==> src/rtl/seq_pkg.sv <==
// Shared definitions for the instruction sequencer: state encoding and the
// opcode field carried in the low nibble of every program word.
package seq_pkg;

    typedef logic [2:0] state_t;

    localparam state_t ST_IDLE  = 3'd0;
    localparam state_t ST_LOAD  = 3'd1;
    localparam state_t ST_ISSUE = 3'd2;
    localparam state_t ST_WAIT  = 3'd3;
    localparam state_t ST_GAP   = 3'd4;

    // Opcode occupies instruction bits [3:0].
    localparam int         OP_LSB   = 0;
    localparam int         OP_W     = 4;
    localparam logic [3:0] OP_NOP   = 4'h0;
    localparam logic [3:0] OP_LOAD  = 4'h1;
    localparam logic [3:0] OP_STORE = 4'h2;
    localparam logic [3:0] OP_ADD   = 4'h3;
    localparam logic [3:0] OP_MUL   = 4'h4;
    localparam logic [3:0] OP_HALT  = 4'hF;

endpackage

==> src/rtl/debounce.sv <==
// Button conditioner: 2-flop synchroniser on the raw active-low input, then a
// stability down-counter; emits a one-cycle pulse when the debounced level rises.
module debounce #(
    parameter int DEB_CYCLES = 50000
) (
    input  logic clk,
    input  logic rst_n,
    input  logic btn_n,
    output logic press
);
    localparam int CW = (DEB_CYCLES > 1) ? $clog2(DEB_CYCLES) : 1;
    localparam logic [CW-1:0] RELOAD = CW'(DEB_CYCLES - 1);

    logic [1:0]    sync;
    logic [CW-1:0] cnt;
    logic          level;
    logic          level_d;

    // The level only flips after DEB_CYCLES consecutive disagreeing samples.
    always_ff @(posedge clk or negedge rst_n) begin
        if (!rst_n) begin
            sync    <= 2'b00;
            cnt     <= RELOAD;
            level   <= 1'b0;
            level_d <= 1'b0;
        end else begin
            sync    <= {sync[0], ~btn_n};
            level_d <= level;
            if (sync[1] == level) begin
                cnt <= RELOAD;
            end else if (cnt == '0) begin
                level <= sync[1];
                cnt   <= RELOAD;
            end else begin
                cnt <= cnt - 1'b1;
            end
        end
    end

    assign press = level & ~level_d;

endmodule

==> src/rtl/instr_sequencer.sv <==
// Steps through a ROM program image and hands words to a coprocessor with an
// exec/done handshake and timeout. Auto-run is built in when SEQ_AUTORUN_EN is defined.
//
// state | meaning
// IDLE  | waiting for a button event (or auto-run request)
// LOAD  | instr follows the word at idx; registered on exit
// ISSUE | exec strobe, arm the done timeout
// WAIT  | busy, waiting for done or timeout
// GAP   | auto-run spacing before the next word
module instr_sequencer
    import seq_pkg::*;
#(
    parameter int                       INSTR_W     = 22,
    parameter int                       DEPTH       = 21,
    parameter logic [DEPTH*INSTR_W-1:0] PROGRAM     = '0,
    parameter int                       DEB_CYCLES  = 50000,
    parameter int                       TIMEOUT_CYC = 1024,
    parameter int                       GAP_CYC     = 16
) (
    input  logic                       clk,
    input  logic                       rst_n,
    input  logic                       btn_step_n,
    input  logic                       btn_exec_n,
    input  logic                       mode_auto,
    input  logic                       done,
    output logic [INSTR_W-1:0]         instr,
    output logic                       exec,
    output logic [$clog2(DEPTH)-1:0]   idx,
    output logic                       busy,
    output logic                       err,
    output logic                       prog_end
);
    localparam int IW = $clog2(DEPTH);
    localparam int TW = (TIMEOUT_CYC > 1) ? $clog2(TIMEOUT_CYC) : 1;
    localparam logic [IW-1:0] LAST     = IW'(DEPTH - 1);
    localparam logic [TW-1:0] TMR_LOAD = TW'(TIMEOUT_CYC - 1);

    state_t             st;
    logic [INSTR_W-1:0] instr_q;
    logic [TW-1:0]      tmr;
    logic               booted;
    logic               step_ev;
    logic               exec_ev;
    logic [IW-1:0]      idx_nxt;

    debounce #(.DEB_CYCLES(DEB_CYCLES)) u_deb_step (
        .clk(clk), .rst_n(rst_n), .btn_n(btn_step_n), .press(step_ev)
    );
    debounce #(.DEB_CYCLES(DEB_CYCLES)) u_deb_exec (
        .clk(clk), .rst_n(rst_n), .btn_n(btn_exec_n), .press(exec_ev)
    );

    function automatic logic [INSTR_W-1:0] word_at(input logic [IW-1:0] i);
        return PROGRAM[int'(i)*INSTR_W +: INSTR_W];
    endfunction

    assign idx_nxt = (idx == LAST) ? '0 : idx + 1'b1;

`ifdef SEQ_AUTORUN_EN
    localparam int GW = (GAP_CYC > 1) ? $clog2(GAP_CYC) : 1;
    localparam logic [GW-1:0] GAP_LOAD = GW'(GAP_CYC - 1);
    logic [GW-1:0] gap;
    logic          running;
    logic          prog_end_q;
`endif

    always_ff @(posedge clk or negedge rst_n) begin
        if (!rst_n) begin
            st      <= ST_IDLE;
            idx     <= '0;
            instr_q <= '0;
            tmr     <= '0;
            err     <= 1'b0;
            booted  <= 1'b0;
`ifdef SEQ_AUTORUN_EN
            gap        <= '0;
            running    <= 1'b0;
            prog_end_q <= 1'b0;
`endif
        end else begin
`ifdef SEQ_AUTORUN_EN
            if (!mode_auto) prog_end_q <= 1'b0;
`endif
            case (st)
                ST_IDLE: begin
                    if (!booted) begin
                        st <= ST_LOAD;
`ifdef SEQ_AUTORUN_EN
                    end else if (mode_auto && !prog_end_q) begin
                        running <= 1'b1;
                        st      <= ST_ISSUE;
`endif
                    end else if (exec_ev) begin
                        st <= ST_ISSUE;
                    end else if (step_ev) begin
                        idx <= idx_nxt;
                        st  <= ST_LOAD;
                    end
                end
                ST_LOAD: begin
                    instr_q <= word_at(idx);
                    booted  <= 1'b1;
`ifdef SEQ_AUTORUN_EN
                    if (running && mode_auto) begin
                        st <= ST_ISSUE;
                    end else begin
                        running <= 1'b0;
                        st      <= ST_IDLE;
                    end
`else
                    st <= ST_IDLE;
`endif
                end
                ST_ISSUE: begin
                    tmr <= TMR_LOAD;
                    st  <= ST_WAIT;
                end
                ST_WAIT: begin
                    if (done) begin
`ifdef SEQ_AUTORUN_EN
                        if (running && idx == LAST) begin
                            prog_end_q <= 1'b1;
                            running    <= 1'b0;
                            st         <= ST_IDLE;
                        end else if (running && mode_auto) begin
                            gap <= GAP_LOAD;
                            st  <= ST_GAP;
                        end else begin
                            running <= 1'b0;
                            st      <= ST_IDLE;
                        end
`else
                        st <= ST_IDLE;
`endif
                    end else if (tmr == '0) begin
                        err <= 1'b1;
`ifdef SEQ_AUTORUN_EN
                        running <= 1'b0;
`endif
                        st <= ST_IDLE;
                    end else begin
                        tmr <= tmr - 1'b1;
                    end
                end
`ifdef SEQ_AUTORUN_EN
                ST_GAP: begin
                    if (gap == '0) begin
                        idx <= idx + 1'b1;
                        st  <= ST_LOAD;
                    end else begin
                        gap <= gap - 1'b1;
                    end
                end
`endif
                default: st <= ST_IDLE;
            endcase
        end
    end

    // New word is visible during LOAD itself, so it lands one cycle after the event.
    assign instr = (st == ST_LOAD) ? word_at(idx) : instr_q;
    assign exec  = (st == ST_ISSUE);
    assign busy  = (st == ST_WAIT);

`ifdef SEQ_AUTORUN_EN
    assign prog_end = prog_end_q;
`else
    logic unused_cfg;
    assign unused_cfg = ^{mode_auto, GAP_CYC[0], ST_GAP};
    assign prog_end   = 1'b0;
`endif

endmodule

==> config.mk <==
export PLATFORM = ihp-sg13g2
export DESIGN_NAME = instr_sequencer
export DESIGN_NICKNAME = d
export VERILOG_FILES = /design/src/rtl/seq_pkg.sv /design/src/rtl/debounce.sv /design/src/rtl/instr_sequencer.sv
export SDC_FILE = /design/constraint.sdc
export NUM_CORES = 1
export LEC_CHECK = 0
export BUFFER_PORTS_ARGS = -buffer_cell sg13g2_buf_4
export CORE_MARGIN = 20
export CORE_UTILIZATION = 45
export CTS_CLUSTER_DIAMETER = 30
export DETAILED_ROUTE_END_ITERATION = 8
export PLACE_DENSITY = 0.66
export SYNTH_ARGS = -nofsm -noshare
export SYNTH_HDL_FRONTEND = slang
export SYNTH_SLANG_ARGS = --single-unit
==> constraint.sdc <==
create_clock -name clk -period 1.85 [get_ports clk]
set_clock_uncertainty 0.2 [all_clocks]
set_input_delay 0.2775 -clock clk [delete_from_list [all_inputs] [get_ports clk]]
set_output_delay 0.2775 -clock clk [all_outputs]
set_load 0.01 [all_outputs]
After elaboration in Yosys (flattened, before gate mapping)
Cells that the tools add are included.

Bits in registers: 82. Logic and storage cells: 66.

Equal/unequal tests: 10. $mul: 1. Bitwise logic cells: 10. Reductions and logical operators: 11. Multiplexer cells: 15. Shift-type cells: 1. Add/sub/neg operators: 4.

Operator list (count): variable part select 462 x 11 -> 22 bit, first input constant (1); two-way mux 16 bit (4); zero test 16 bit (2); subtractor 16 x 1 -> 16 bit, second input constant (2); two-way mux 22 bit (1); two-way mux 10 bit (2); case mux 10 bit (2 select lines) (1); two-way mux 3 bit (5); zero test 10 bit (1); subtractor 10 x 1 -> 10 bit, second input constant (1); multiplier 5 x 4 -> 9 bit, second input constant (1); case mux 3 bit (3 select lines) (1); NOT 1 bit (8); equality test 3 x 2 -> 1 bit, second input constant (2); AND reduction 2 bit (3); AND reduction 3 bit (2); adder 5 x 1 -> 5 bit, second input constant (1); equality test 5 bit, second input constant (1); two-way mux 5 bit (1); != test 2 bit, second input constant (2); != test 4 bit, second input constant (1); AND reduction 4 bit (1); equality test 3 x 1 -> 1 bit, second input constant (1); zero test 3 bit (1); 4 further kinds (6).

Longest topological paths before layout
Gate-level depths: netlist of run 1.

Depth in word-level cells: 6. Gate-level depth with buffers: 6. Depth with buffers taken out: 5.

Cells and area by module
A second synthesis of run 1 with hierarchy kept.

Cell total of the unflattened synthesis: 340. Area, all modules: 6553.5 um^2.

Modules (own cells, without submodules): debounce (cells an instance 90, seq. area each 979.8 um^2, times used 2, area an instance 1703.7 um^2); instr_sequencer (cells an instance 160, seq. area each 2008.5 um^2, times used 1, area an instance 3146.1 um^2).

Worst setup path before layout of run 1
No wires, ideal clock.

Kind: register to register. Start point: reg u_deb_exec.cnt[0]. End point: reg u_deb_exec.cnt[15]. Slack: 0.568 ns. Stages on the path, launching flop included: 7. Required time: 1.519 ns. Period minus slack after synthesis: 1.282 ns. Data arrival time: 0.951 ns. Path through: dfrbpq_1 > nand4_1 > or2_2 > buf_4 > nor4_1 > xnor2_1 > nor2_1.

Longest elaborated chain between the ends: 3. Elaborated cells on any way between the ends: 4.

Ends and longest elaborated chain: from (decl) (RTL line debounce.sv:15) `logic [CW-1:0] cnt;`; from (signal assigned) (RTL line debounce.sv:35) `cnt <= cnt - 1'b1;`; subtractor 16 x 1 -> 16 bit / zero test 16 bit (equally long branches) (RTL line debounce.sv:35, debounce.sv:31); two-way mux 16 bit (*) (RTL line debounce.sv:31) `end else if (cnt == '0) begin`; two-way mux 16 bit (*) (RTL line debounce.sv:29) `if (sync[1] == level) begin`.

Every way passes the cells marked *; elsewhere a longest branch is shown, timed or not. A chain may end at the register's enable or synchronous reset.

Final worst setup path of run 1
Start point: reg st[1]. End point: out instr[11].

Longest elaborated chain between the ends: 2.

Ends and longest elaborated chain: from (decl) (RTL line instr_sequencer.sv:38) `state_t st;`; from (signal assigned) (RTL line instr_sequencer.sv:69) `st <= ST_IDLE;`; from (signal assigned) (RTL line instr_sequencer.sv:87) `st <= ST_LOAD;`; from (signal assigned) (RTL line instr_sequencer.sv:94) `st <= ST_ISSUE;`; equality test 3 x 1 -> 1 bit (RTL line instr_sequencer.sv:161) `assign instr = (st == ST_LOAD) ? word_at(idx) : instr_q;`; two-way mux 22 bit; to (decl) (RTL line instr_sequencer.sv:26) `output logic [INSTR_W-1:0] instr,`.

No other way between the ends.

==> results_tabular.tex, run 1 <==
\begin{tabular}{lr}
\hline
Metric & Value \\
\hline
\multicolumn{2}{l}{\textbf{Outcome}} \\
\quad Outcome & finished with violations \\
\quad Violated checks & fanout limit \\
\multicolumn{2}{l}{\textbf{Floorplan}} \\
\quad Tap cell count & 0 \\
\quad Die Span Y & between 150 and 200 um \\
\quad Total die area & approximately 0.025 mm\^{}2 \\
\quad Number of ports placed on the die boundary & 37 \\
\quad Floorplan die width & between 150 and 200 um \\
\quad Number of placement rows & 30 \\
\quad Core area & 0.0134 mm\^{}2 \\
\quad Starting density of the core & 47.2\% \\
\multicolumn{2}{l}{\textbf{GRT}} \\
\quad Global-route wire length before repair & about 15 mm \\
\quad Antenna violations before repair & 0 \\
\quad Largest net degree at the start of global routing & 17 \\
\quad GR Overflow Total & 0 \\
\quad Via count of the first global-routing pass & 2580 \\
\quad Combined global-route utilization of all metal layers & between 5 and 6\% \\
\multicolumn{2}{l}{\textbf{Clock tree}} \\
\quad TritonCTS clock tree & built \\
\quad Number of H-tree branching levels & 4 \\
\quad Insertion delay to the later sink of the worst-skew pair & roughly 330 ps \\
\quad Number of cells upsized or downsized after cts & 0 \\
\quad Number of buffers inserted by hold repair at cts & 5 \\
\quad Clock sink count & 81 \\
\quad Root Buffer & sg13g2\_buf\_4 \\
\quad Clock transition at the register clock pins on the worst setup and hold paths after CTS & 40 ps \\
\quad Buffers from clock root to sink, at most & 2 \\
\quad Cts bufs inserted & 17 \\
\quad Post-CTS setup buffer count & 0 \\
\multicolumn{2}{l}{\textbf{Timing}} \\
\quad Slew at the pin with the worst max-slew slack & between 300 and 400 ps \\
\quad Final setup violation count & 0 \\
\quad Final number of max-transition violations & 0 \\
\quad Worst slew margin & between 80 and 90\% \\
\quad Total Neg Setup Slack & 0 ps \\
\quad Setup repair after global routing missed its margin & false \\
\quad Fmax & about 600 MHz \\
\quad Clock period minus worst slack & 1670 ps \\
\quad Period utilization & roughly nine tenths \\
\quad Pins over their fanout limit & 1 \\
\quad Hold violation count in the final report & 0 \\
\multicolumn{2}{l}{\textbf{Yosys}} \\
\quad Average cell area after synthesis & $\sim$19 um\^{}2 \\
\quad Post-synthesis instance area & between 0.006 and 0.007 mm\^{}2 \\
\quad Ys Warns & 1 \\
\quad Main area contributors after synthesis & sg13g2\_dfrbpq\_1 63\%, sg13g2\_nor2\_1 4.6\%, sg13g2\_xnor2\_1 3.9\% \\
\quad Distinct cell type count after synthesis & 29 \\
\quad Count of mapped cells out of synthesis & 330 \\
\quad Synth Net Count & around 340 \\
\quad Share of the yosys chip area belonging to registers & 62.8\% \\
\quad Share of the synthesized area in the top cell type & $\sim$63\% \\
\quad Most area-hungry cell type in the Yosys netlist & sg13g2\_dfrbpq\_1 \\
\quad Register bit count reported by yosys & between 80 and 90 \\
\multicolumn{2}{l}{\textbf{Setup path}} \\
\quad Register-to-register setup slack & $\sim$370 ps \\
\quad Critical Setup Path Class & register to output port \\
\quad Launch point of the worst path & st[1] \\
\quad Data arrival time of the critical path & about 1200 ps \\
\quad Crit-path max FO & 8 \\
\quad Worst reg2reg path startpoint & tmr[4] \\
\quad Critical Path RT & between 1000 and 1500 ps \\
\quad Crit path launch type & register \\
\quad Endpoint kind of the worst setup timing path & output port \\
\multicolumn{2}{l}{\textbf{Routing}} \\
\quad Wire per inst & 21.5 um \\
\quad Uppermost layer routed & Metal4 \\
\quad Total number of vias & 2446 \\
\quad Ratio of routed vias to standard cells & approximately 5.8 \\
\quad Number of search-and-repair iterations in the first detailed-routing pass & 4 \\
\quad Wl on Metal2 & 4.84 mm \\
\quad Detail Route Metal4 WL & $\sim$120 um \\
\quad Post-detailed-route count of antenna-violating nets & 0 \\
\quad Metal3 routed wirelength & between 4 and 5 mm \\
\quad WL final & about 9 mm \\
\quad Detailed router's first-iteration violation count & 169 \\
\quad Remaining routing DRC violations & 0 \\
\multicolumn{2}{l}{\textbf{Worst hold path}} \\
\quad Worst Hold Launch & done \\
\quad Class of the tightest hold or removal check & input port to register \\
\multicolumn{2}{l}{\textbf{Final layout}} \\
\quad Utilization after layout & 55.9\% \\
\quad Layout overhead on the synthesized area & 18.6\% \\
\quad Layout cell share with drive strength beyond 1 & about an eighth \\
\quad Total Nets Final & a little over 400 \\
\quad Final antenna diode count & 0 \\
\multicolumn{2}{l}{\textbf{Power and ir drop}} \\
\quad Pwr per Cell Area & 492 mW/mm\^{}2 \\
\quad Maximum vdd drop & just over 5 mV \\
\quad Leak & roughly 0.41 uW \\
\multicolumn{2}{l}{\textbf{Place}} \\
\quad Placer's final routability congestion estimate & roughly 0.5 \\
\quad Placed wire-length estimate after detailed placement & between 6 and 7 mm \\
\quad Count of buffers from port buffering & 34 \\
\multicolumn{2}{l}{\textbf{Job}} \\
\quad Max-cap violation count & 0 \\
\hline
\end{tabular}
[per-stage QoR]
| step | std cells | hold WS [ps] | instance area (um^2) | total power [uW] | worst slack, ps |
|---|---|---|---|---|---|
| global route | 420 | 13.9 | 7490 | 3800 | 20.7 |
| finish | 420 | 20.3 | 7490 | 3690 | 176 |
| global placement | 383 | -14.7 | 6930 | 2560 | 404 |
| CTS | 420 | 9.25 | 7490 | 3710 | 145 |
| detailed placement | 383 | -14.7 | 6930 | 2560 | 368 |
| floorplan | 330 | -16.4 | 6320 | 2500 | 568 |
[area by class of cell]
cell class | instances | area (um^2)
Clock buffer | 17 | 392
Clock inverter | 15 | 81.6
Fill cell | 711 | 5900
Inverter | 22 | 120
Multi-Input combinational cell | 220 | 2160
Sequential cell | 81 | 3970
Tie cell | 1 | 7.26
Timing Repair Buffer | 64 | 757
[metal layers]
| metal | vias to the layer above | GRT usage, % |
|---|---|---|
| Metal5 | - | 0 |
| Metal4 | 0 | 0.0179 |
| Metal3 | 24 | 8.19 |
| Metal2 | 1088 | 13.1 |
| Metal1 | 1334 | - |
[final timing paths]
path                                 endpoint  depth (start not counted)
setup / recovery                    instr[11]                          5
hold / removal                         tmr[0]                          4
setup reg to reg                          err                          4
hold reg to reg            u_deb_exec.level_d                          0
max in group asynchronous              tmr[4]                          4
min in group asynchronous   u_deb_step.cnt[8]                          2
[Yosys cell counts]
cell              n
sg13g2_tielo      1
sg13g2_nand3_1   11
sg13g2_nor4_2     1
sg13g2_buf_4      2
sg13g2_nand4_1   14
sg13g2_nor3_1    13
sg13g2_a22oi_1    4
sg13g2_xor2_1     9
sg13g2_nor2_1    40
sg13g2_a21o_1     1
sg13g2_and2_1    25
sg13g2_and4_1     1
sg13g2_and3_1     2
sg13g2_a221oi_1   2
sg13g2_nor2_2     2
sg13g2_mux2_1     4
sg13g2_a21oi_1   11
sg13g2_buf_1      4
sg13g2_inv_1     22
sg13g2_or2_1      1
sg13g2_xnor2_1   17
sg13g2_dfrbpq_1  81
sg13g2_nand2_1   18
sg13g2_o21ai_1   17
sg13g2_or2_2      2
sg13g2_nor4_1     5
sg13g2_or4_1      1
sg13g2_nor2b_1    7
sg13g2_nand2b_1  12
[where the power goes]
part	internal [uW]	switching [uW]
logic	47.4	73.2
clock network	675	466
registers	2390	33.3
total	3110	573
[flip-flops by register name, summed over array words and instances, names as in the netlist]
name                flops
u_deb_step.level_d      1
u_deb_exec.cnt         16
st                      2
u_deb_exec.level        1
u_deb_exec.sync         2
instr_q                22
u_deb_step.level        1
u_deb_step.sync         2
booted                  1
u_deb_exec.level_d      1
idx                     5
u_deb_step.cnt         16
err                     1
tmr                    10
[kinds of logic after synthesis]
kind of cell	synth area share (%)
multiplexers	1.15
other	0.115
AO/OA/AOI/OAI	5.37
buffers and inverters	2.82
flip-flops	62.8
AND/OR/NAND/NOR	21.7
XOR/XNOR	5.98
[worst max-delay path: stages, from the launching register on]
cell,delay [ps]
sg13g2_dfrbpq_1,230
sg13g2_inv_1,70
sg13g2_nand2_1,130
sg13g2_buf_1,180
sg13g2_and2_1,140
sg13g2_buf_4,100
[placed cells by master (no fill, tap or decap), types with 16 or more instances in the layout]
master / instances
sg13g2_o21ai_1: 17
sg13g2_dfrbpq_1: 81
sg13g2_nand2_1: 18
sg13g2_and2_1: 25
sg13g2_inv_1: 37
sg13g2_xnor2_1: 17
sg13g2_buf_1: 25
sg13g2_nor2_1: 40
sg13g2_buf_8: 16
sg13g2_buf_4: 35
Note: power is estimated with default switching activity, not from simulation.
==> inputs of run 2 (changes only) <==
--- a/config.mk
+++ b/config.mk
@@ -7,10 +7,10 @@
 export LEC_CHECK = 0
 export BUFFER_PORTS_ARGS = -buffer_cell sg13g2_buf_4
 export CORE_MARGIN = 20
-export CORE_UTILIZATION = 45
+export CORE_UTILIZATION = 57
 export CTS_CLUSTER_DIAMETER = 30
 export DETAILED_ROUTE_END_ITERATION = 8
-export PLACE_DENSITY = 0.66
+export PLACE_DENSITY = 0.81
 export SYNTH_ARGS = -nofsm -noshare
 export SYNTH_HDL_FRONTEND = slang
 export SYNTH_SLANG_ARGS = --single-unit
==> run 2 against run 1 <==
  * The flow finishes with violations (hold timing, fanout limit)
  * Combinational power is essentially flat
  * Hold slack got worse by 21 ps
  * Critical path depth is 1 higher
  * Non-clock buffer count shrank 4
  * Largest cell class unchanged
  * Setup slack worse by 4.3 ps
  * Final area fell by 0.32%
==> results_tabular.tex, run 2 (synthesis results as in run 1) <==
\begin{tabular}{lr}
\hline
Metric & Value \\
\hline
\multicolumn{2}{l}{\textbf{Outcome}} \\
\quad Outcome & finished with violations \\
\quad Violated checks & hold timing, fanout limit \\
\multicolumn{2}{l}{\textbf{Clock tree}} \\
\quad Post-CTS setup buffer count & 0 (unchanged) \\
\quad Buffers from clock root to sink, at most & 2 (unchanged) \\
\quad Root Buffer & sg13g2\_buf\_4 \\
\quad Number of H-tree branching levels & 4 (unchanged) \\
\quad Cts bufs inserted & 17 (unchanged) \\
\quad Clock sink count & 81 (unchanged) \\
\quad Clock transition at the register clock pins on the worst setup and hold paths after CTS & 30 ps (about the same) \\
\quad TritonCTS clock tree & built \\
\quad Insertion delay to the later sink of the worst-skew pair & 330 ps (about the same) \\
\multicolumn{2}{l}{\textbf{Final layout}} \\
\quad Total Nets Final & 409 (-0.97\%) \\
\quad Final antenna diode count & 0 (unchanged) \\
\quad Top reg by flops & instr\_q \\
\quad Most frequent cells in the layout & 81 x sg13g2\_dfrbpq\_1, 40 x sg13g2\_nor2\_1, 37 x sg13g2\_inv\_1 \\
\quad Leading cell type in the layout, fill and taps excluded & sg13g2\_dfrbpq\_1 \\
\quad Flip-flop count of the largest register, all copies and words added & 22 (unchanged) \\
\quad Total of fill cells in the finished design & 478 (-33\%) \\
\quad Layout cell share with drive strength beyond 1 & 14.2\% (+0.85 points) \\
\quad Leading registers by flop count & instr\_q x22, u\_deb\_exec.cnt x16, u\_deb\_step.cnt x16 \\
\quad Layout overhead on the synthesized area & 18.2\% \\
\quad Number of non-filler instances in the completed layout & 416 (-0.95\%) \\
\multicolumn{2}{l}{\textbf{Power and ir drop}} \\
\quad Switching fraction of total power & 15.5\% (-0.081 points) \\
\quad Leak & 0.250 uW (-39\%) \\
\quad Fraction of power consumed by sequential logic & 65.8\% (about the same) \\
\quad Clock network power share & 30.9\% (about the same) \\
\quad Net Sw Power & 569 uW (-0.61\%) \\
\quad Pwr per Cell Area & 493 mW/mm\^{}2 (+0.23\%) \\
\quad Maximum vdd drop & 5.29 mV (+2.7\%) \\
\quad Design Power & 3680 uW (about the same) \\
\quad Design internal power & 3110 uW (about the same) \\
\quad Gate power share & 3.3\% (about the same) \\
\multicolumn{2}{l}{\textbf{Routing}} \\
\quad Detailed router's first-iteration violation count & 112 (-34\%) \\
\quad Ratio of routed vias to standard cells & 5.97 (+2.4\%) \\
\quad Metal3 routed wirelength & 3.79 mm (-6.6\%) \\
\quad Wl on Metal2 & 4.97 mm (+2.6\%) \\
\quad Number of search-and-repair iterations in the first detailed-routing pass & 4 (unchanged) \\
\quad Post-detailed-route count of antenna-violating nets & 0 (unchanged) \\
\quad Total number of vias & 2482 (+1.5\%) \\
\quad Remaining routing DRC violations & 0 (unchanged) \\
\quad Detail Route Metal4 WL & 119 um (+1.7\%) \\
\quad WL final & 8.88 mm (-1.5\%) \\
\quad Wire per inst & 21.3 um (-0.58\%) \\
\multicolumn{2}{l}{\textbf{Timing}} \\
\quad Clock period minus worst slack & 1680 ps (+4.27 ps) \\
\quad Hold violation count in the final report & 1 (+1) \\
\quad Final-layout worst hold slack & -1.14 ps (-21.4 ps) \\
\quad Total Neg Setup Slack & 0 ps (unchanged) \\
\quad Period utilization & 90.7\% (+0.23 points) \\
\quad Final setup violation count & 0 (unchanged) \\
\quad Slew at the pin with the worst max-slew slack & 360 ps (+26.6 ps) \\
\quad Final number of max-transition violations & 0 (unchanged) \\
\quad Fmax & 596 MHz (-0.25\%) \\
\quad Worst slew margin & 85.6\% (-1.1 points) \\
\quad Crit path setup slack, layout & 172 ps (-4.27 ps) \\
\quad Setup repair after global routing missed its margin & false \\
\quad Pins over their fanout limit & 1 (unchanged) \\
\multicolumn{2}{l}{\textbf{Setup path}} \\
\quad Endpoint kind of the worst setup timing path & output port \\
\quad Worst reg2reg path startpoint & u\_deb\_step.cnt[0] \\
\quad Crit-path max FO & 8 (unchanged) \\
\quad Critical Setup Path Class & register to output port \\
\quad Launch point of the worst path & st[1] \\
\quad Data arrival time of the critical path & 1200 ps (about the same) \\
\quad Critical path buffers and inverters & 4 (+1) \\
\quad Cell repeated most along the worst path & sg13g2\_buf\_2 \\
\quad Family with the most delay on the worst path & buffers and inverters \\
\quad Delay of the slowest cell on the worst path & 250 ps (+20 ps) \\
\quad Critical Path RT & 1370 ps (about the same) \\
\quad Crit path launch type & register \\
\quad Cell-by-cell trace of the critical path & inv\_1 -> nand2\_1 -> buf\_2 -> buf\_2 -> and2\_1 -> buf\_4 \\
\quad CP max stage cell & sg13g2\_dfrbpq\_1 \\
\multicolumn{2}{l}{\textbf{Floorplan}} \\
\quad Die Span Y & 145 um (-8.3\%) \\
\quad Total die area & 0.0211 mm\^{}2 (-16\%) \\
\quad Core area & 0.0107 mm\^{}2 (-20\%) \\
\quad Tap cell count & 0 (unchanged) \\
\quad Floorplan die width & 145 um (-8.3\%) \\
\quad Starting density of the core & 59.1\% (+12 points) \\
\quad Number of placement rows & 27 (-10\%) \\
\quad Number of ports placed on the die boundary & 37 (unchanged) \\
\multicolumn{2}{l}{\textbf{Worst hold path}} \\
\quad Worst Hold Launch & u\_deb\_exec.sync[0] \\
\quad Class of the tightest hold or removal check & register to register \\
\multicolumn{2}{l}{\textbf{GRT}} \\
\quad Global-route wire length before repair & 14.8 mm (-3.5\%) \\
\quad Via count of the first global-routing pass & 2475 (-4.1\%) \\
\quad GR Overflow Total & 0 (unchanged) \\
\quad Antenna violations before repair & 0 (unchanged) \\
\quad Largest net degree at the start of global routing & 17 (unchanged) \\
\quad Combined global-route utilization of all metal layers & 6.06\% (+0.87 points) \\
\multicolumn{2}{l}{\textbf{Job}} \\
\quad Max-cap violation count & 0 (unchanged) \\
\multicolumn{2}{l}{\textbf{Place}} \\
\quad Placer's final routability congestion estimate & 0.512 (+3.2\%) \\
\quad Count of buffers from port buffering & 34 (unchanged) \\
\quad Dpl cells & 379 (-1.0\%) \\
\quad Placed wire-length estimate after detailed placement & 6.64 mm (+0.49\%) \\
\quad Worst setup slack after placement & 367 ps (-1.71 ps) \\
\hline
\end{tabular}
[run 2: worst paths after layout]
check / to / slack, ps / depth (start not counted)
worst max-delay path: instr[13] / 170 / 6
worst min register to register: u_deb_exec.sync[1] / -1 / 0
worst max register to register: u_deb_step.cnt[7] / 360 / 5
worst min-delay path: u_deb_exec.sync[1] / -1 / 0
min in group asynchronous: u_deb_step.cnt[6] / 320 / 2
max in group asynchronous: instr_q[2] / 620 / 4
[run 2: final cells by class]
class                   count  area, um^2  area share [%]
flip-flops and latches     81        3970            53.2
multi-input cells         220        2160            29.0
repair buffers             60         733            9.82
clock buffers              17         392            5.25
inverters                  22         120            1.60
clock inverters            15        81.6            1.09
tie cells                   1        7.26          0.0972
[run 2: timing repair]
action,in CTS,in global routing
gates resized for setup,0,2
setup endpoints to repair,0,13
hold buffers,5,0
hold endpoints to repair,8,0
[run 2: through the flow]
stage          cell area, um^2  utilization [%]
6_report                  7460             69.9
5_1_grt                   7460             69.9
4_1_cts                   7460             69.9
3_5_place_dp              6910             64.7
3_3_place_gp              6910             64.7
2_1_floorplan             6320                -
[run 2: per-layer routing]
| layer | track usage [%] | vias to the layer above | part of all wire [%] |
|---|---|---|---|
| Metal5 | 0 | - | 0 |
| Metal4 | 0 | 0 | 1.3 |
| Metal3 | 9.23 | 34 | 43 |
| Metal2 | 15.8 | 1117 | 56 |
| Metal1 | - | 1331 | - |
[run 2: power groups by stage]
stage	combinational (uW)	sequential (uW)	clock, uW
floorplan	59.6	2440	0
global placement	109	2450	0
detailed placement	112	2450	0
CTS	120	2420	1160
global route	135	2430	1230
finish	120	2420	1140
==> inputs of run 3 (changes only) <==
--- a/config.mk
+++ b/config.mk
@@ -7,10 +7,11 @@
 export LEC_CHECK = 0
 export BUFFER_PORTS_ARGS = -buffer_cell sg13g2_buf_4
 export CORE_MARGIN = 20
-export CORE_UTILIZATION = 57
+export CORE_UTILIZATION = 50
+export CTS_BUF_LIST = sg13g2_buf_4 sg13g2_buf_8 sg13g2_buf_16
 export CTS_CLUSTER_DIAMETER = 30
 export DETAILED_ROUTE_END_ITERATION = 8
-export PLACE_DENSITY = 0.81
+export PLACE_DENSITY = 0.72
 export SYNTH_ARGS = -nofsm -noshare
 export SYNTH_HDL_FRONTEND = slang
 export SYNTH_SLANG_ARGS = --single-unit
==> run 3 against run 2 <==
  * The flow still finishes with violations (hold timing, fanout limit)
  * Flip-flop and latch count did not move
  * Routed wire length rose by 4.3%
  * First-iteration DRC count rose by 11%
  * Highest routed layer unchanged
==> results_tabular.tex, run 3 (synthesis results as in run 1) <==
\begin{tabular}{lr}
\hline
Metric & Value \\
\hline
\multicolumn{2}{l}{\textbf{Outcome}} \\
\quad Outcome & finished with violations \\
\quad Violated checks & hold timing, fanout limit \\
\multicolumn{2}{l}{\textbf{Setup path}} \\
\quad Delay of the slowest cell on the worst path & 230 ps (-20 ps) \\
\quad Data arrival time of the critical path & 1230 ps (+30 ps) \\
\quad Cell-by-cell trace of the critical path & inv\_2 -> nand2\_2 -> buf\_2 -> and2\_1 -> buf\_4 \\
\quad Critical Path RT & 1370 ps (about the same) \\
\quad Critical Setup Path Class & register to output port \\
\quad Crit path launch type & register \\
\quad Crit-path max FO & 8 (unchanged) \\
\quad Endpoint kind of the worst setup timing path & output port \\
\quad Worst r2r path cells & 5 (unchanged) \\
\quad Critical path buffers and inverters & 3 (-1) \\
\quad Family with the most delay on the worst path & buffers and inverters \\
\quad Register-to-register setup slack & 360 ps (about the same) \\
\quad Crit path depth & 5 (-1) \\
\quad CP max stage cell & sg13g2\_dfrbpq\_2 \\
\multicolumn{2}{l}{\textbf{Routing}} \\
\quad Wire per inst & 22.2 um (+4.1\%) \\
\quad Post-detailed-route count of antenna-violating nets & 0 (unchanged) \\
\quad Number of search-and-repair iterations in the first detailed-routing pass & 4 (unchanged) \\
\quad Remaining routing DRC violations & 0 (unchanged) \\
\quad Total number of vias & 2486 (+0.16\%) \\
\quad Metal3 routed wirelength & 4.04 mm (+6.5\%) \\
\quad Wl on Metal2 & 5.15 mm (+3.6\%) \\
\quad Ratio of routed vias to standard cells & 5.96 (about the same) \\
\quad Detailed router's first-iteration violation count & 124 (+11\%) \\
\quad WL final & 9.26 mm (+4.3\%) \\
\quad Uppermost layer routed & Metal4 \\
\quad Detail Route Metal4 WL & 75 um (-37\%) \\
\multicolumn{2}{l}{\textbf{Clock tree}} \\
\quad Number of H-tree branching levels & 4 (unchanged) \\
\quad Root Buffer & sg13g2\_buf\_4 \\
\quad TritonCTS clock tree & built \\
\quad Clock sink count & 81 (unchanged) \\
\quad Insertion delay to the later sink of the worst-skew pair & 460 ps (+130 ps) \\
\quad Post-CTS setup buffer count & 0 (unchanged) \\
\quad Cts bufs inserted & 17 (unchanged) \\
\quad Clock transition at the register clock pins on the worst setup and hold paths after CTS & 40 ps (about the same) \\
\quad Buffers from clock root to sink, at most & 2 (unchanged) \\
\multicolumn{2}{l}{\textbf{Timing}} \\
\quad Setup repair after global routing missed its margin & false \\
\quad Fmax & 587 MHz (-1.5\%) \\
\quad Total Neg Setup Slack & 0 ps (unchanged) \\
\quad Hold violation count in the final report & 1 (unchanged) \\
\quad Period utilization & 92.1\% (+1.4 points) \\
\quad Final-layout worst hold slack & -2.87 ps (-1.72 ps) \\
\quad Worst slew margin & 85.9\% (+0.28 points) \\
\quad Slew at the pin with the worst max-slew slack & 353 ps (-7.04 ps) \\
\quad Final number of max-transition violations & 0 (unchanged) \\
\quad Pins over their fanout limit & 1 (unchanged) \\
\quad Clock period minus worst slack & 1700 ps (+25.6 ps) \\
\quad Final setup violation count & 0 (unchanged) \\
\multicolumn{2}{l}{\textbf{Power and ir drop}} \\
\quad Gate power share & 2.7\% (-0.6 points) \\
\quad Switching fraction of total power & 15.2\% (-0.23 points) \\
\quad Maximum vdd drop & 5.19 mV (-1.8\%) \\
\quad Design internal power & 3780 uW (+21\%) \\
\quad Net Sw Power & 679 uW (+19\%) \\
\quad Pwr per Cell Area & 570 mW/mm\^{}2 (+16\%) \\
\quad Leak & 0.331 uW (+32\%) \\
\quad Fraction of power consumed by sequential logic & 54.3\% (-12 points) \\
\quad Clock network power share & 43.0\% (+12 points) \\
\multicolumn{2}{l}{\textbf{Final layout}} \\
\quad Layout overhead on the synthesized area & 23.9\% \\
\quad Layout cell share with drive strength beyond 1 & 14.6\% (+0.45 points) \\
\quad Finished layout cell area & 0.00783 mm\^{}2 (+4.8\%) \\
\quad Total of fill cells in the finished design & 596 (+25\%) \\
\quad Leading registers by flop count & instr\_q x22, u\_deb\_exec.cnt x16, u\_deb\_step.cnt x16 \\
\quad Flip-flop count of the largest register, all copies and words added & 22 (unchanged) \\
\quad Sequential cell area & 0.00397 mm\^{}2 (about the same) \\
\quad Most frequent cells in the layout & 80 x sg13g2\_dfrbpq\_1, 40 x sg13g2\_nor2\_1, 36 x sg13g2\_inv\_1 \\
\quad Utilization after layout & 63.8\% (-6.1 points) \\
\quad Multi-input combinational cell area & 0.00217 mm\^{}2 (+0.17\%) \\
\quad Top reg by flops & instr\_q \\
\quad Leading cell type in the layout, fill and taps excluded & sg13g2\_dfrbpq\_1 \\
\quad Total Nets Final & 410 (+0.24\%) \\
\quad Final antenna diode count & 0 (unchanged) \\
\multicolumn{2}{l}{\textbf{Job}} \\
\quad Max-cap violation count & 0 (unchanged) \\
\multicolumn{2}{l}{\textbf{Floorplan}} \\
\quad Number of placement rows & 29 (+7.4\%) \\
\quad Core area & 0.0123 mm\^{}2 (+15\%) \\
\quad Starting density of the core & 51.5\% (-7.6 points) \\
\quad Floorplan die width & 152 um (+4.9\%) \\
\quad Tap cell count & 0 (unchanged) \\
\quad Total die area & 0.0232 mm\^{}2 (+10\%) \\
\quad Number of ports placed on the die boundary & 37 (unchanged) \\
\quad Die Span Y & 152 um (+4.9\%) \\
\multicolumn{2}{l}{\textbf{Worst hold path}} \\
\quad Class of the tightest hold or removal check & register to register \\
\quad WHS Path Cells & 0 (unchanged) \\
\multicolumn{2}{l}{\textbf{Place}} \\
\quad Placer's final routability congestion estimate & 0.511 (about the same) \\
\quad Placed wire-length estimate after detailed placement & 6.51 mm (-2.0\%) \\
\quad Count of buffers from port buffering & 34 (unchanged) \\
\quad Placed standard-cell area & 0.00691 mm\^{}2 (about the same) \\
\multicolumn{2}{l}{\textbf{GRT}} \\
\quad Global-route wire length before repair & 15.4 mm (+4.0\%) \\
\quad Largest net degree at the start of global routing & 17 (unchanged) \\
\quad Antenna violations before repair & 0 (unchanged) \\
\quad Via count of the first global-routing pass & 2585 (+4.4\%) \\
\quad GR Overflow Total & 0 (unchanged) \\
\quad Combined global-route utilization of all metal layers & 5.73\% (-0.33 points) \\
\hline
\end{tabular}
==> run 3: metrics by stage <==
step / setup WS [ps] / hold slack [ps] / power [uW] / instances
final: 146 / -2.87 / 4460 / 417
after CTS: 3.40 / 5.16 / 4500 / 417
after floorplan: 568 / -16.4 / 2500 / 330
after detailed placement: 363 / -12.7 / 2560 / 380
after global routing: 28.4 / 5.75 / 4590 / 417
after global placement: 409 / -14.3 / 2560 / 380
==> run 3: path summary, 6_finish.rpt <==
check                              startpoint                 end
setup reg to reg                       tmr[0]              tmr[5]
min in group asynchronous               rst_n  u_deb_step.cnt[10]
hold reg to reg            u_deb_exec.sync[0]  u_deb_exec.sync[1]
max in group asynchronous               rst_n              tmr[5]
hold / removal             u_deb_exec.sync[0]  u_deb_exec.sync[1]
setup / recovery                        st[1]            instr[0]
==> run 3: final cells by class <==
| cell class | count | share of cell area [%] |
|---|---|---|
| Clock buffer | 17 | 9.46 |
| Clock inverter | 15 | 1.04 |
| Inverter | 22 | 1.55 |
| Multi-Input combinational cell | 220 | 27.7 |
| Sequential cell | 81 | 50.7 |
| Tie cell | 1 | 0.0927 |
| Timing Repair Buffer | 61 | 9.44 |
==> run 3: layer usage <==
layer   GRT usage [%]  vias to the layer above
Metal5              0                        -
Metal4              0                        0
Metal3           9.07                       26
Metal2           14.5                     1130
Metal1              -                     1330
==> run 3: timing repair <==
item                                   4_1_cts  5_1_grt
endpoints found under the hold margin       11        0
setup endpoints to repair                   20       17
hold buffers                                 5        0
gates resized for setup                      3        2
==> run 3: power groups by stage <==
| stage | clock network [uW] | logic, uW | registers [uW] |
|---|---|---|---|
| 6_report | 1920 | 121 | 2420 |
| 5_1_grt | 2030 | 136 | 2430 |
| 4_1_cts | 1950 | 121 | 2420 |
| 3_5_place_dp | 0 | 113 | 2450 |
| 3_3_place_gp | 0 | 111 | 2450 |
| 2_1_floorplan | 0 | 59.6 | 2440 |
